## src/rtl/timer_pkg.sv

```systemverilog
// Shared types and constants for the hours/minutes/seconds countdown timer.
package timer_pkg;

  localparam int unsigned FIELD_W = 7;
  localparam int unsigned SEL_W   = 2;

  localparam logic [FIELD_W-1:0] HOUR_LIMIT   = 7'd23;
  localparam logic [FIELD_W-1:0] MINSEC_LIMIT = 7'd59;
  localparam logic [FIELD_W-1:0] ZERO         = 7'd0;

  localparam logic [SEL_W-1:0] SEL_SEC  = 2'd0;
  localparam logic [SEL_W-1:0] SEL_MIN  = 2'd1;
  localparam logic [SEL_W-1:0] SEL_HOUR = 2'd2;

  typedef enum logic [2:0] {
    IDLE  = 3'd0,
    SET   = 3'd1,
    RUN   = 3'd2,
    PAUSE = 3'd3,
    DONE  = 3'd4
  } state_t;

  typedef struct packed {
    logic [FIELD_W-1:0] hours;
    logic [FIELD_W-1:0] minutes;
    logic [FIELD_W-1:0] seconds;
  } hms_t;

endpackage

```

## src/rtl/mod_down_counter.sv

```systemverilog
// Single time field: wrapping set-mode up/down adjust plus borrow-chained countdown.
module mod_down_counter
  import timer_pkg::*;
#(
  parameter logic [FIELD_W-1:0] LIMIT = MINSEC_LIMIT
) (
  input  logic               clk,
  input  logic               clear_n,
  input  logic               load_en,
  input  logic [FIELD_W-1:0] load_val,
  input  logic               load_inc,
  input  logic               load_dec,
  input  logic               dec_en,
  output logic [FIELD_W-1:0] value,
  output logic               is_zero,
  output logic               borrow
);

  logic [FIELD_W-1:0] r_value;

  assign value   = r_value;
  assign is_zero = (r_value == ZERO);
  assign borrow  = dec_en && is_zero;

  // Bulk load beats manual adjust, which beats countdown; inc+dec together is a no-op.
  always_ff @(posedge clk) begin
    if (!clear_n) begin
      r_value <= ZERO;
    end else if (load_en) begin
      r_value <= load_val;
    end else if (load_inc && !load_dec) begin
      r_value <= (r_value == LIMIT) ? ZERO : r_value + 7'd1;
    end else if (load_dec && !load_inc) begin
      r_value <= (r_value == ZERO) ? LIMIT : r_value - 7'd1;
    end else if (dec_en) begin
      r_value <= borrow ? LIMIT : r_value - 7'd1;
    end
  end

endmodule

```

## src/rtl/countdown_timer_hms.sv

```systemverilog
// HH:MM:SS countdown timer with set mode, pause/resume and alarm.
// Define AUTO_RELOAD_EN to reload the last set value on expiry and keep running.
module countdown_timer_hms
  import timer_pkg::*;
(
  input  logic               clk,
  input  logic               clear_n,
  input  logic               tick,
  input  logic               mode,
  input  logic [SEL_W-1:0]   field_sel,
  input  logic               manual_increment,
  input  logic               manual_decrement,
  input  logic               start,
  input  logic               stop,
  output logic [FIELD_W-1:0] hours,
  output logic [FIELD_W-1:0] minutes,
  output logic [FIELD_W-1:0] seconds,
  output logic               running,
  output logic               expired,
  output logic               alarm
);

  state_t r_state;
  logic   r_running;
  logic   r_expired;
  logic   r_alarm;

  logic   w_adjust;
  logic   w_run_tick;
  logic   w_last_tick;
  logic   w_time_zero;
  logic   w_reload_load;
  hms_t   w_reload_val;
  logic   w_sec_zero, w_min_zero, w_hour_zero;
  logic   w_sec_borrow, w_min_borrow, w_hour_borrow_unused;

  assign w_adjust    = (r_state == SET) && mode;
  assign w_run_tick  = (r_state == RUN) && tick && !stop;
  assign w_time_zero = w_sec_zero && w_min_zero && w_hour_zero;
  assign w_last_tick = w_run_tick && (seconds == 7'd1) && w_min_zero && w_hour_zero;

`ifdef AUTO_RELOAD_EN
  hms_t r_reload;

  // Snapshot the programmed time as the set session closes.
  always_ff @(posedge clk) begin
    if (!clear_n) begin
      r_reload <= '0;
    end else if ((r_state == SET) && !mode) begin
      r_reload <= '{hours: hours, minutes: minutes, seconds: seconds};
    end
  end

  assign w_reload_val  = r_reload;
  assign w_reload_load = w_last_tick && (r_reload != '0);
`else
  assign w_reload_val  = '0;
  assign w_reload_load = 1'b0;
`endif

  mod_down_counter #(.LIMIT(MINSEC_LIMIT)) u_sec (
    .clk      (clk),
    .clear_n  (clear_n),
    .load_en  (w_reload_load),
    .load_val (w_reload_val.seconds),
    .load_inc (w_adjust && (field_sel == SEL_SEC) && manual_increment),
    .load_dec (w_adjust && (field_sel == SEL_SEC) && manual_decrement),
    .dec_en   (w_run_tick),
    .value    (seconds),
    .is_zero  (w_sec_zero),
    .borrow   (w_sec_borrow)
  );

  mod_down_counter #(.LIMIT(MINSEC_LIMIT)) u_min (
    .clk      (clk),
    .clear_n  (clear_n),
    .load_en  (w_reload_load),
    .load_val (w_reload_val.minutes),
    .load_inc (w_adjust && (field_sel == SEL_MIN) && manual_increment),
    .load_dec (w_adjust && (field_sel == SEL_MIN) && manual_decrement),
    .dec_en   (w_sec_borrow),
    .value    (minutes),
    .is_zero  (w_min_zero),
    .borrow   (w_min_borrow)
  );

  // Hours never borrow while running: RUN is only entered with a nonzero time.
  mod_down_counter #(.LIMIT(HOUR_LIMIT)) u_hour (
    .clk      (clk),
    .clear_n  (clear_n),
    .load_en  (w_reload_load),
    .load_val (w_reload_val.hours),
    .load_inc (w_adjust && (field_sel == SEL_HOUR) && manual_increment),
    .load_dec (w_adjust && (field_sel == SEL_HOUR) && manual_decrement),
    .dec_en   (w_min_borrow),
    .value    (hours),
    .is_zero  (w_hour_zero),
    .borrow   (w_hour_borrow_unused)
  );

  always_ff @(posedge clk) begin
    if (!clear_n) begin
      r_state   <= IDLE;
      r_running <= 1'b0;
      r_expired <= 1'b0;
      r_alarm   <= 1'b0;
    end else begin
      r_expired <= 1'b0;
      case (r_state)
        IDLE, PAUSE: begin
          if (mode) begin
            r_state <= SET;
            r_alarm <= 1'b0;
          end else if (start && !w_time_zero) begin
            r_state   <= RUN;
            r_running <= 1'b1;
            r_alarm   <= 1'b0;
          end
        end
        SET: begin
          if (!mode) r_state <= IDLE;
        end
        RUN: begin
          if (stop) begin
            r_state   <= PAUSE;
            r_running <= 1'b0;
            r_alarm   <= 1'b0;
          end else begin
            // start only matters here for acknowledging a reload-mode alarm
            if (start) r_alarm <= 1'b0;
            if (w_last_tick) begin
              r_expired <= 1'b1;
              r_alarm   <= 1'b1;
              if (!w_reload_load) begin
                r_state   <= DONE;
                r_running <= 1'b0;
              end
            end
          end
        end
        DONE: begin
          if (mode) begin
            r_state <= SET;
            r_alarm <= 1'b0;
          end else if (stop) begin
            r_state <= IDLE;
            r_alarm <= 1'b0;
          end
        end
        default: begin
          r_state   <= IDLE;
          r_running <= 1'b0;
        end
      endcase
    end
  end

  assign running = r_running;
  assign expired = r_expired;
  assign alarm   = r_alarm;

endmodule

```

## config.mk

```make
export PLATFORM = ihp-sg13g2
export DESIGN_NAME = countdown_timer_hms
export DESIGN_NICKNAME = d
export VERILOG_FILES = /design/src/rtl/timer_pkg.sv /design/src/rtl/mod_down_counter.sv /design/src/rtl/countdown_timer_hms.sv
export SDC_FILE = /design/constraint.sdc
export NUM_CORES = 1
export LEC_CHECK = 0
export ABC_AREA = 1
export BUFFER_PORTS_ARGS = -buffer_cell sg13g2_buf_2
export CELL_PAD_IN_SITES_DETAIL_PLACEMENT = 2
export CELL_PAD_IN_SITES_GLOBAL_PLACEMENT = 2
export CORE_UTILIZATION = 38
export DETAILED_ROUTE_END_ITERATION = 7
export PLACE_DENSITY = 0.95
export SETUP_SLACK_MARGIN = 0.02
export SYNTH_ARGS = -nofsm -noshare
export SYNTH_HDL_FRONTEND = slang
export SYNTH_SLANG_ARGS = --single-unit
```

## constraint.sdc

```tcl
create_clock -name clk -period 3.1 [get_ports clk]
set_input_delay 0.155 -clock clk [delete_from_list [all_inputs] [get_ports clk]]
set_output_delay 0.155 -clock clk [all_outputs]
set_load 0.03 [all_outputs]
```

==> results.txt, run 1 <==
status = complete, no violations
Seq cells post-synth = 27
FF+latch area = 1323 um^2
antenna violations before repair = 0
drt wl/cell = 23.99 um
Static Leak = 314.4 nW
CP arrival = 1.72 ns
Final Core Density = 0.4566
CTS tree = done
worst slew pin tran = 0.3576 ns
I/O Buffers = 33
Synth Instances = 292
Final Max Tran Viols = 0
first-pass GRT wire length = 14030 um
Worst VDD drop = 2.522 mV
number of remaining DRC errors = 0
H-tree depth = 2
# hold bufs at CTS = 0
net switching power = 0.4134 mW
area leader, netlist = dfrbpq_1
top area cells in the synthesized netlist = dfrbpq_1, nor2_1, o21ai_1
PwrDens = 282.3 nW/um^2
gr ovfl total = 0
synthesized area = 3647 um^2
Antenna Nets Post-Route = 0
largest net degree at the start of global routing = 9
GR Util All Layers = 0.06852
clock share of power = 0.122
Fin Clk Skew = 0.004577 ns
DIE WIDTH = 133.0 um
relative slew slack = 0.8574
max-cap violations = 0
Gate power share = 0.383
Cell variety after synth = 29
share of post-route cells with drive strength above 1 = 0.1760
Fillers = 673
clock sink count = 27
Hold Path Class = in -> reg
max-fanout violation count = 0
Detailed Routing Iterations Pass 1 = 4
# IOs = 34
postcts setup bufs = 0
clock root cell = buf_4
die area = 17680 um^2
routed wire length = 8588 um
n_taps = 0
final setup vio count = 0
type of the worst setup path = reg -> reg
post-route clock period utilization = 0.5320
top cell type's share of synthesized area = 0.3627
Peak Freq = 606.4 MHz
CTS Buffer Depth = 2
DRT iter0 DRCs = 89
Setup WS post-layout = 1.451 ns
Worst setup EP type = register
Switching Share = 0.3484
CP Max Fanout = 8
total negative slack = 0 ns
routed wl Metal3 = 3568 um
Crit path required time = 3.17 ns
NumNets Final = 369
dpl cells = 352
post_cts resized = 0
Area growth, synth to finish = 15.27%
Vias per Instance = 5.813
Metal4 WL post-DR = 31 um
Clk pin slew, worst setup/hold paths = 0.06 ns
die height = 133.0 um
Metal2 wire length = 4987 um
Placement Setup Slack = 1.503 ns
Final min period = 1.649 ns
register area share after synthesis = 0.3627
core footprint = 9208 um^2
Pwr Total = 1.187 mW
Yosys warning count = 1
vias in the first global route = 2264
Hold Vio Cnt, Final = 0
crit start category = register
total CTS buffers = 5
clock latency on the worst-skew pair = 0.20 ns
post-detail-place hpwl = 6999 um
Internal Power = 0.7729 mW
Avg Cell Area, Syn = 12.49 um^2
Placer Congestion = 0.4659
area of the multi-input gates = 2063 um^2
unrepaired setup endpoints after global routing = no
final std cells w/o fill = 358
Reg power frac = 0.495
Via Count = 2081
Initial Util = 0.3961
cell row count = 25
Inserted Diodes = 0
[final cells by class]
cell class                 count  share of cell area
multi-input combinational    223              0.4907
sequential                    27              0.3146
timing repair buffer          38             0.07984
inverter                      37             0.04963
tie                           27             0.04661
clock buffer                   5             0.01726
clock inverter                 1            0.001295
[power groups by stage]
| stage | sequential (mW) | clock (mW) | combinational (mW) |
|---|---|---|---|
| finish | 0.588 | 0.144 | 0.454 |
| global route | 0.594 | 0.162 | 0.507 |
| CTS | 0.589 | 0.150 | 0.457 |
| detailed placement | 0.597 | 0 | 0.452 |
| global placement | 0.594 | 0 | 0.431 |
| floorplan | 0.620 | 0 | 0.305 |
[cells in the final DEF, fill, tap and decap left out, types with 3 or more instances in the layout]
| cell type | synthesis | routed |
|---|---|---|
| nand3_1 | 16 | 16 |
| tiehi | 1 | 27 |
| a21oi_1 | 28 | 28 |
| inv_2 | 4 | 4 |
| nand2b_1 | 7 | 7 |
| nand2_2 | 5 | 5 |
| nor2_1 | 37 | 37 |
| o21ai_1 | 29 | 29 |
| xnor2_1 | 10 | 10 |
| buf_4 | 0 | 5 |
| nor3_1 | 9 | 9 |
| nor2b_1 | 9 | 9 |
| dfrbpq_1 | 27 | 27 |
| inv_1 | 33 | 34 |
| nor4_1 | 5 | 5 |
| nor2_2 | 9 | 9 |
| a221oi_1 | 5 | 5 |
| buf_1 | 3 | 5 |
| nor3_2 | 3 | 3 |
| nand2_1 | 36 | 36 |
| buf_2 | 0 | 33 |
| a22oi_1 | 4 | 4 |
[worst max-delay path: stages, from the launching register on]
cell      delay [ns]
dfrbpq_1        0.24
nor2_1          0.17
nand2_2         0.10
nor2_1          0.10
nand2_1         0.11
nor2_1          0.13
nand2b_1        0.10
nand2b_1        0.13
nand2_2         0.08
buf_1           0.17
a21oi_1         0.10
nor3_1          0.09
[registers in the layout, indices dropped and copies added (netlist names)]
| name | count |
|---|---|
| u_hour.value | 7 |
| expired | 1 |
| r_state | 3 |
| u_sec.value | 7 |
| u_min.value | 7 |
| alarm | 1 |
| running | 1 |
[final timing paths]
path,end,from,depth (start not counted),slack (ns)
max,u_hour.value[2],u_sec.value[0],11,1.45
min,u_min.value[6],clear_n,3,0.16
max reg2reg,u_hour.value[2],u_sec.value[0],11,1.45
min reg2reg,running,running,2,0.31
[through the flow]
step	hold WS [ns]	area [um^2]
after floorplan	0.3122	3836
after global placement	0.2773	4126
after detailed placement	0.2990	4126
after CTS	0.1422	4204
after global routing	0.1450	4204
final	0.1550	4204
[cells in the mapped netlist, drive strengths merged]
master / n
inv: 37
and2: 3
tiehi: 1
nor4: 5
nand2: 41
dfrbpq: 27
xnor2: 10
nor3: 12
a221oi: 5
or2: 1
nand3: 16
nor2: 46
a22oi: 4
buf: 4
nor2b: 11
nand2b: 8
a21oi: 28
and4: 1
nand4: 2
o21ai: 29
and3: 1
[metal layers]
layer / track usage / vias up / part of all wire
Metal1: - / 1099 / -
Metal2: 0.1839 / 976 / 0.58
Metal3: 0.1006 / 6 / 0.42
Metal4: 0 / 0 / 0.0036
Metal5: 0 / - / 0
[cell families after synthesis]
logic type	share of synthesized area
AO/OA/AOI/OAI	0.1736
AND/OR/NAND/NOR	0.3523
buffers and inverters	0.06965
other	0.001990
flip-flops	0.3627
XOR/XNOR	0.03980
Note: power is estimated with default switching activity, not from simulation.
==> run 2, diff against run 1 <==
Settings changed: CORE_UTILIZATION 38 to 32, PLACE_DENSITY 0.95 to 0.86.
Clock period 3.1 ns to 1.39 ns, I/O delays scaled along.
==> run 2 against run 1 <==
Compared with the run above:
- die area up 14%
- sequential power is 120% higher
- via count increased by 14%
- first-iteration DRC count rose by 31%
- non-clock buffer count up 66
- combinational power rose to 3.0 times the previous value
- register-to-register slack worse by 1.5 ns
- critical path type unchanged
- the flow now finishes with violations (setup timing)
- hold slack lost 0.054 ns
- routed wire length grew 24%
==> results.txt, run 2 (same netlist as run 1, synthesis figures left out) <==
# IOs = 34 (unchanged)
Bufs and invs on worst path = 2 (was 1)
failing checks = setup timing
die height = 141.8 um (was 133.0 um)
Antenna Nets Post-Route = 0 (unchanged)
n_taps = 0 (unchanged)
Final Max Tran Viols = 0 (unchanged)
Setup WS post-layout = -0.02625 ns (was 1.451 ns)
Gate power share = 0.452 (was 0.383)
DRT iter0 DRCs = 117 (was 89)
antenna violations before repair = 0 (unchanged)
# hold bufs at CTS = 0 (unchanged)
Max stage delay on crit path = 0.21 ns (was 0.24 ns)
Via Count = 2379 (was 2081)
net switching power = 1.072 mW (was 0.4134 mW)
Worst setup EP type = register (unchanged)
H-tree depth = 2 (unchanged)
Max stage delay cell, worst path = dfrbpq_2 (was dfrbpq_1)
PwrDens = 615.2 nW/um^2 (was 282.3 nW/um^2)
GR Util All Layers = 0.07037 (was 0.06852)
die area = 20090 um^2 (was 17680 um^2)
CTS tree = done (unchanged)
final setup vio count = 4 (was 0)
worst hold stages = 3 (unchanged)
largest net degree at the start of global routing = 9 (unchanged)
CTS Buffer Depth = 2 (unchanged)
CP Max Fanout = 4 (was 8)
origin of the critical flop-to-flop path = r_state[1] (was u_sec.value[0])
Final min period = 1.416 ns (was 1.649 ns)
crit path launch = r_state[1] (was u_sec.value[0])
type of the worst setup path = reg -> reg (unchanged)
Hold Vio Cnt, Final = 0 (unchanged)
DIE WIDTH = 141.8 um (was 133.0 um)
WHS Endpoint = u_sec.value[0] (was u_min.value[6])
total negative slack = -0.04691 ns (was 0 ns)
I/O Buffers = 33 (unchanged)
Static Leak = 382.9 nW (was 314.4 nW)
max-cap violations = 0 (unchanged)
total CTS buffers = 5 (unchanged)
post-detail-place hpwl = 7547 um (was 6999 um)
first-pass GRT wire length = 16290 um (was 14030 um)
max-fanout violation count = 0 (unchanged)
crit start category = register (unchanged)
Switching Share = 0.3592 (was 0.3484)
Clk pin slew, worst setup/hold paths = 0.06 ns (about the same)
Internal Power = 1.912 mW (was 0.7729 mW)
Placer Congestion = 0.4572 (was 0.4659)
Area growth, synth to finish = 32.99% (was 15.27%)
worst slew pin tran = 0.4105 ns (was 0.3576 ns)
reg2reg path depth = 13 (was 11)
NumNets Final = 435 (was 369)
number of remaining DRC errors = 0 (unchanged)
Detailed Routing Iterations Pass 1 = 4 (unchanged)
Peak Freq = 706.1 MHz (was 606.4 MHz)
share of post-route cells with drive strength above 1 = 0.2441 (was 0.1760)
CP Cell Sequence = inv_4, nor2_2, nand3_1, nor2b_2, nand2_2, nor2_2, nand3_1, nand2b_2, nor2b_2, buf_1, nand3_1, nand2_1, nor2_2 (was nor2_1, nand2_2, nor2_1, nand2_1, nor2_1, nand2b_1, nand2b_1, nand2_2, buf_1, a21oi_1, nor3_1)
relative slew slack = 0.8363 (was 0.8574)
Vias per Instance = 5.585 (was 5.813)
cell family with most CP delay = simple AND/OR/NAND/NOR gates (unchanged)
vias in the first global route = 2580 (was 2264)
worst r2r dst = r_state[1] (was u_hour.value[2])
commonest non-fill, non-tap cell in the layout = buf_1 (was nor2_1)
drt wl/cell = 25.01 um (was 23.99 um)
Reg2Reg Setup Slack = -0.03 ns (was 1.45 ns)
Pwr Total = 2.984 mW (was 1.187 mW)
Inserted Diodes = 0 (unchanged)
clock share of power = 0.118 (was 0.122)
post-route clock period utilization = 1.019 (was 0.5320)
clock sink count = 27 (unchanged)
routed wire length = 10660 um (was 8588 um)
CP arrival = 1.51 ns (was 1.72 ns)
area of the multi-input gates = 2159 um^2 (was 2063 um^2)
Worst VDD drop = 6.178 mV (was 2.522 mV)
FF+latch area = 1337 um^2 (was 1323 um^2)
Final Core Density = 0.4480 (was 0.4566)
most frequent cells in the layout = buf_1, buf_2, inv_1 (was nor2_1, nand2_1, inv_1)
cell row count = 27 (was 25)
Fin Clk Skew = 0.002703 ns (was 0.004577 ns)
clock latency on the worst-skew pair = 0.20 ns (about the same)
gr ovfl total = 0 (unchanged)
Initial Util = 0.3369 (was 0.3961)
worst hold start = clear_n (unchanged)
core footprint = 10830 um^2 (was 9208 um^2)
clock root cell = buf_4 (unchanged)
Hold Path Class = in -> reg (unchanged)
unrepaired setup endpoints after global routing = yes (was no)
Fillers = 783 (was 673)
status = complete, but fails checks (was complete, no violations)
Crit path required time = 1.49 ns (was 3.17 ns)
Reg power frac = 0.430 (was 0.495)
Placement Setup Slack = -0.02516 ns (was 1.503 ns)
## run 2: cell types whose count changed in the layout (fill, tap and decap cells not counted), moves of 6 or more
cell	change
dfrbpq_2	+8
nand2_2	+8
nor2_1	-12
nand2_1	-8
nor2_2	+12
buf_2	+6
buf_1	+61
dfrbpq_1	-8
## run 2: layer usage
metal / vias to the layer above / part of all wire / global-route usage / wire [um]
Metal1: 1236 / - / - / -
Metal2: 1089 / 0.57 / 0.1819 / 6040
Metal3: 54 / 0.40 / 0.1030 / 4219
Metal4: 0 / 0.037 / 0.006481 / 396
Metal5: - / 0 / 0 / 0
## run 2: per-stage QoR
step | area [um^2] | instances | hold slack, ns
floorplan | 3845 | 318 | 0.2486
global placement | 4393 | 385 | 0.2773
detailed placement | 4393 | 385 | 0.2802
CTS | 4676 | 417 | 0.08189
global route | 4850 | 426 | 0.09821
finish | 4850 | 426 | 0.1008
## run 2: worst reg2reg max path, stage delays in order, from the launching register on
cell	delay, ns
dfrbpq_2	0.21
inv_4	0.04
nor2_2	0.07
nand3_1	0.14
nor2b_2	0.10
nand2_2	0.08
nor2_2	0.06
nand3_1	0.15
nand2b_2	0.07
nor2b_2	0.14
buf_1	0.10
nand3_1	0.08
nand2_1	0.06
nor2_2	0.03
## run 2: what timing repair did
action,CTS,global route
pin swaps,7,23
gates resized for setup,5,32
endpoints found under the setup margin,18,27
setup buffers,24,14
gates cloned,0,0
## run 2: layout make-up
cell class                 instances  area share
clock buffer                       7     0.01796
multi-input combinational        223      0.4452
inverter                          37     0.04602
sequential                        27      0.2757
timing repair buffer             104      0.1736
clock inverter                     1    0.001122
tie                               27     0.04040
## run 2: worst max path at each step
stage                       to  depth (start not counted)
6_report            r_state[1]                         13
2_1_floorplan       r_state[0]                          9
3_5_place_dp   u_hour.value[1]                         11
4_1_cts             r_state[1]                         13
5_1_grt                running                         12
3_3_place_gp   u_hour.value[1]                         11
## run 2: power by group through the flow
| stage | Sequential (mW) | Clock (mW) | Combinational [mW] |
|---|---|---|---|
| after floorplan | 1.39 | 0 | 0.682 |
| after global placement | 1.29 | 0 | 1.11 |
| after detailed placement | 1.29 | 0 | 1.15 |
| after CTS | 1.27 | 0.363 | 1.23 |
| after global routing | 1.29 | 0.398 | 1.50 |
| final | 1.28 | 0.353 | 1.35 |
==> run 3, diff against run 2 <==
Settings changed: BUFFER_PORTS_ARGS -buffer_cell sg13g2_buf_2 to -buffer_cell sg13g2_buf_4, SKIP_LAST_GASP set to 1, SYNTH_HIERARCHICAL set to 1.
==> run 3 against run 2 <==
Compared with the run above:
- the flow still finishes with violations (setup timing)
- routed wire length increased by 70%
- worst setup slack got worse by 0.33 ns
- critical path type unchanged
- via count increased by 47%
- die area increased by 16%
- area after synthesis increased by 21%
==> results.txt, run 3 <==
type of the worst setup path = reg -> reg (unchanged)
largest net degree at the start of global routing = 11 (was 9)
Final min period = 1.750 ns (was 1.416 ns)
cell mode on critical path = nor2_2
CP arrival = 1.85 ns (was 1.51 ns)
max-cap violations = 0 (unchanged)
Initial Util = 0.3320 (was 0.3369)
Clk pin slew, worst setup/hold paths = 0.07 ns (was 0.06 ns)
Hold Vio Cnt, Final = 0 (unchanged)
worst hold start = clear_n (unchanged)
Fillers = 950 (was 783)
Reg power frac = 0.403 (was 0.430)
total CTS buffers = 5 (unchanged)
DRT iter0 DRCs = 272 (was 117)
clock sink count = 27 (unchanged)
share of post-route cells with drive strength above 1 = 0.2828 (was 0.2441)
Placement Setup Slack = -0.2056 ns (was -0.02516 ns)
cell family with most CP delay = simple AND/OR/NAND/NOR gates (unchanged)
gr ovfl total = 0 (unchanged)
crit start category = register (unchanged)
vias in the first global route = 3455 (was 2580)
Inserted Diodes = 0 (unchanged)
worst slew pin tran = 0.3345 ns (was 0.4105 ns)
GR Util All Layers = 0.09038 (was 0.07037)
Via Count = 3501 (was 2379)
failing checks = setup timing (unchanged)
clock root cell = buf_4 (unchanged)
most frequent cells in the layout = buf_1, nand2_1, inv_1 (was buf_1, buf_2, inv_1)
core footprint = 13280 um^2 (was 10830 um^2)
cell row count = 30 (was 27)
Peak Freq = 571.6 MHz (was 706.1 MHz)
post-route clock period utilization = 1.259 (was 1.019)
drt wl/cell = 30.45 um (was 25.01 um)
Area growth, synth to finish = 48.93% (was 32.99%)
Bufs and invs on worst path = 5 (was 2)
origin of the critical flop-to-flop path = r_state[1] (unchanged)
relative slew slack = 0.8666 (was 0.8363)
I/O Buffers = 33 (unchanged)
Max stage delay cell, worst path = dfrbpq_1 (was dfrbpq_2)
n_taps = 0 (unchanged)
clock latency on the worst-skew pair = 0.22 ns (was 0.20 ns)
CTS Buffer Depth = 2 (unchanged)
Antenna Nets Post-Route = 0 (unchanged)
CTS tree = done (unchanged)
routed wire length = 18090 um (was 10660 um)
Internal Power = 1.927 mW (was 1.912 mW)
# hold bufs at CTS = 0 (unchanged)
final setup vio count = 27 (was 4)
# IOs = 34 (unchanged)
Setup WS post-layout = -0.3596 ns (was -0.02625 ns)
Detailed Routing Iterations Pass 1 = 4 (unchanged)
Static Leak = 438.1 nW (was 382.9 nW)
Avg Cell Area, Syn = 11.48 um^2 (was 12.49 um^2)
CP Max Fanout = 4 (unchanged)
Gate power share = 0.475 (was 0.452)
commonest non-fill, non-tap cell in the layout = buf_1 (unchanged)
DIE WIDTH = 152.4 um (was 141.8 um)
Hold Path Class = in -> reg (unchanged)
Worst VDD drop = 6.704 mV (was 6.178 mV)
Max stage delay on crit path = 0.20 ns (was 0.21 ns)
status = complete, but fails checks (unchanged)
unrepaired setup endpoints after global routing = yes (unchanged)
net switching power = 1.178 mW (was 1.072 mW)
die area = 23220 um^2 (was 20090 um^2)
clock share of power = 0.123 (was 0.118)
final std cells w/o fill = 594 (was 426)
Final Core Density = 0.4944 (was 0.4480)
first-pass GRT wire length = 24220 um (was 16290 um)
Synth Instances = 384 (was 292)
antenna violations before repair = 0 (unchanged)
Crit path required time = 1.49 ns (about the same)
Worst setup EP type = register (unchanged)
number of remaining DRC errors = 0 (unchanged)
CP Cell Sequence = inv_2, nand2_2, nor2_2, inv_2, nor2_2, buf_2, nand3_1, buf_2, nor2_2, nor2_2, nor2_2, nand2_2, buf_1, o21ai_1, a21oi_2 (was inv_4, nor2_2, nand3_1, nor2b_2, nand2_2, nor2_2, nand3_1, nand2b_2, nor2b_2, buf_1, nand3_1, nand2_1, nor2_2)
Final Max Tran Viols = 0 (unchanged)
synthesized area = 4409 um^2 (was 3647 um^2)
dpl cells = 536 (was 385)
Placer Congestion = 0.4694 (was 0.4572)
PwrDens = 472.9 nW/um^2 (was 615.2 nW/um^2)
die height = 152.4 um (was 141.8 um)
NumNets Final = 603 (was 435)
Fin Clk Skew = 0.009545 ns (was 0.002703 ns)
Pwr Total = 3.105 mW (was 2.984 mW)
crit path launch = r_state[1] (unchanged)
max-fanout violation count = 0 (unchanged)
Vias per Instance = 5.894 (was 5.585)
Yosys warning count = 6 (was 1)
H-tree depth = 2 (unchanged)
post-detail-place hpwl = 9735 um (was 7547 um)
Switching Share = 0.3792 (was 0.3592)
run 3: changes by cell type in the layout (fill, tap and decap cells not counted), sizes merged, moves of 4 or more:
cell,before,now
inv,38,57
nand3,16,28
nand2,41,77
buf,111,161
nor4,5,1
tielo,0,30
nor2,46,51
a21oi,28,47
run 3: final timing paths:
path                     endpoint  slack (ns)  depth (start not counted)
setup reg to reg  u_hour/value[5]       -0.36                         15
hold reg to reg             alarm        0.36                          2
setup / recovery  u_hour/value[5]       -0.36                         15
hold / removal     u_min/value[6]        0.06                          3
run 3: power groups by stage:
| stage | Clock, mW | Combinational [mW] | Sequential, mW |
|---|---|---|---|
| floorplan | 0 | 0.621 | 1.36 |
| global placement | 0 | 1.09 | 1.25 |
| detailed placement | 0 | 1.14 | 1.26 |
| CTS | 0.379 | 1.25 | 1.24 |
| global route | 0.414 | 1.62 | 1.26 |
| finish | 0.380 | 1.47 | 1.25 |
run 3: worst register-to-register path: stages, from the launching register on:
cell	delay, ns
dfrbpq_1	0.20
inv_2	0.04
nand2_2	0.06
nor2_2	0.07
inv_2	0.04
nor2_2	0.08
buf_2	0.10
nand3_1	0.12
buf_2	0.12
nor2_2	0.09
nor2_2	0.11
nor2_2	0.11
nand2_2	0.16
buf_1	0.11
o21ai_1	0.15
a21oi_2	0.07
run 3: repair_timing:
| item | in CTS | in global routing |
|---|---|---|
| resized for setup | 18 | 48 |
| endpoints found under the setup margin | 24 | 27 |
| cloned | 0 | 0 |
| pin swaps | 17 | 30 |
| setup buffers | 34 | 24 |
run 3: routing by layer:
metal / GRT usage / vias up / routed length [um]
Metal1: - / 1627 / -
Metal2: 0.2578 / 1720 / 10420
Metal3: 0.1183 / 150 / 6459
Metal4: 0.003532 / 4 / 1207
Metal5: 0 / - / 2
run 3: metrics by stage:
stage | TNS, ns | cell area, um^2 | hold WS, ns
floorplan | -0.002907 | 4873 | 0.1492
global placement | -0.4140 | 5826 | 0.2715
detailed placement | -2.824 | 5826 | 0.2720
CTS | -1.318 | 6222 | 0.04054
global route | -9.477 | 6566 | 0.06441
finish | -6.259 | 6566 | 0.05764
run 3: layout make-up:
type	instances	area, um^2	area share
Clock inverter	1	5.443	0.0008290
Clock buffer	7	87.09	0.01326
Tie cell	57	413.7	0.06300
Timing Repair Buffer	154	1477	0.2249
Sequential cell	27	1337	0.2036
Multi-Input combinational cell	292	2867	0.4366
Inverter	56	379.2	0.05775
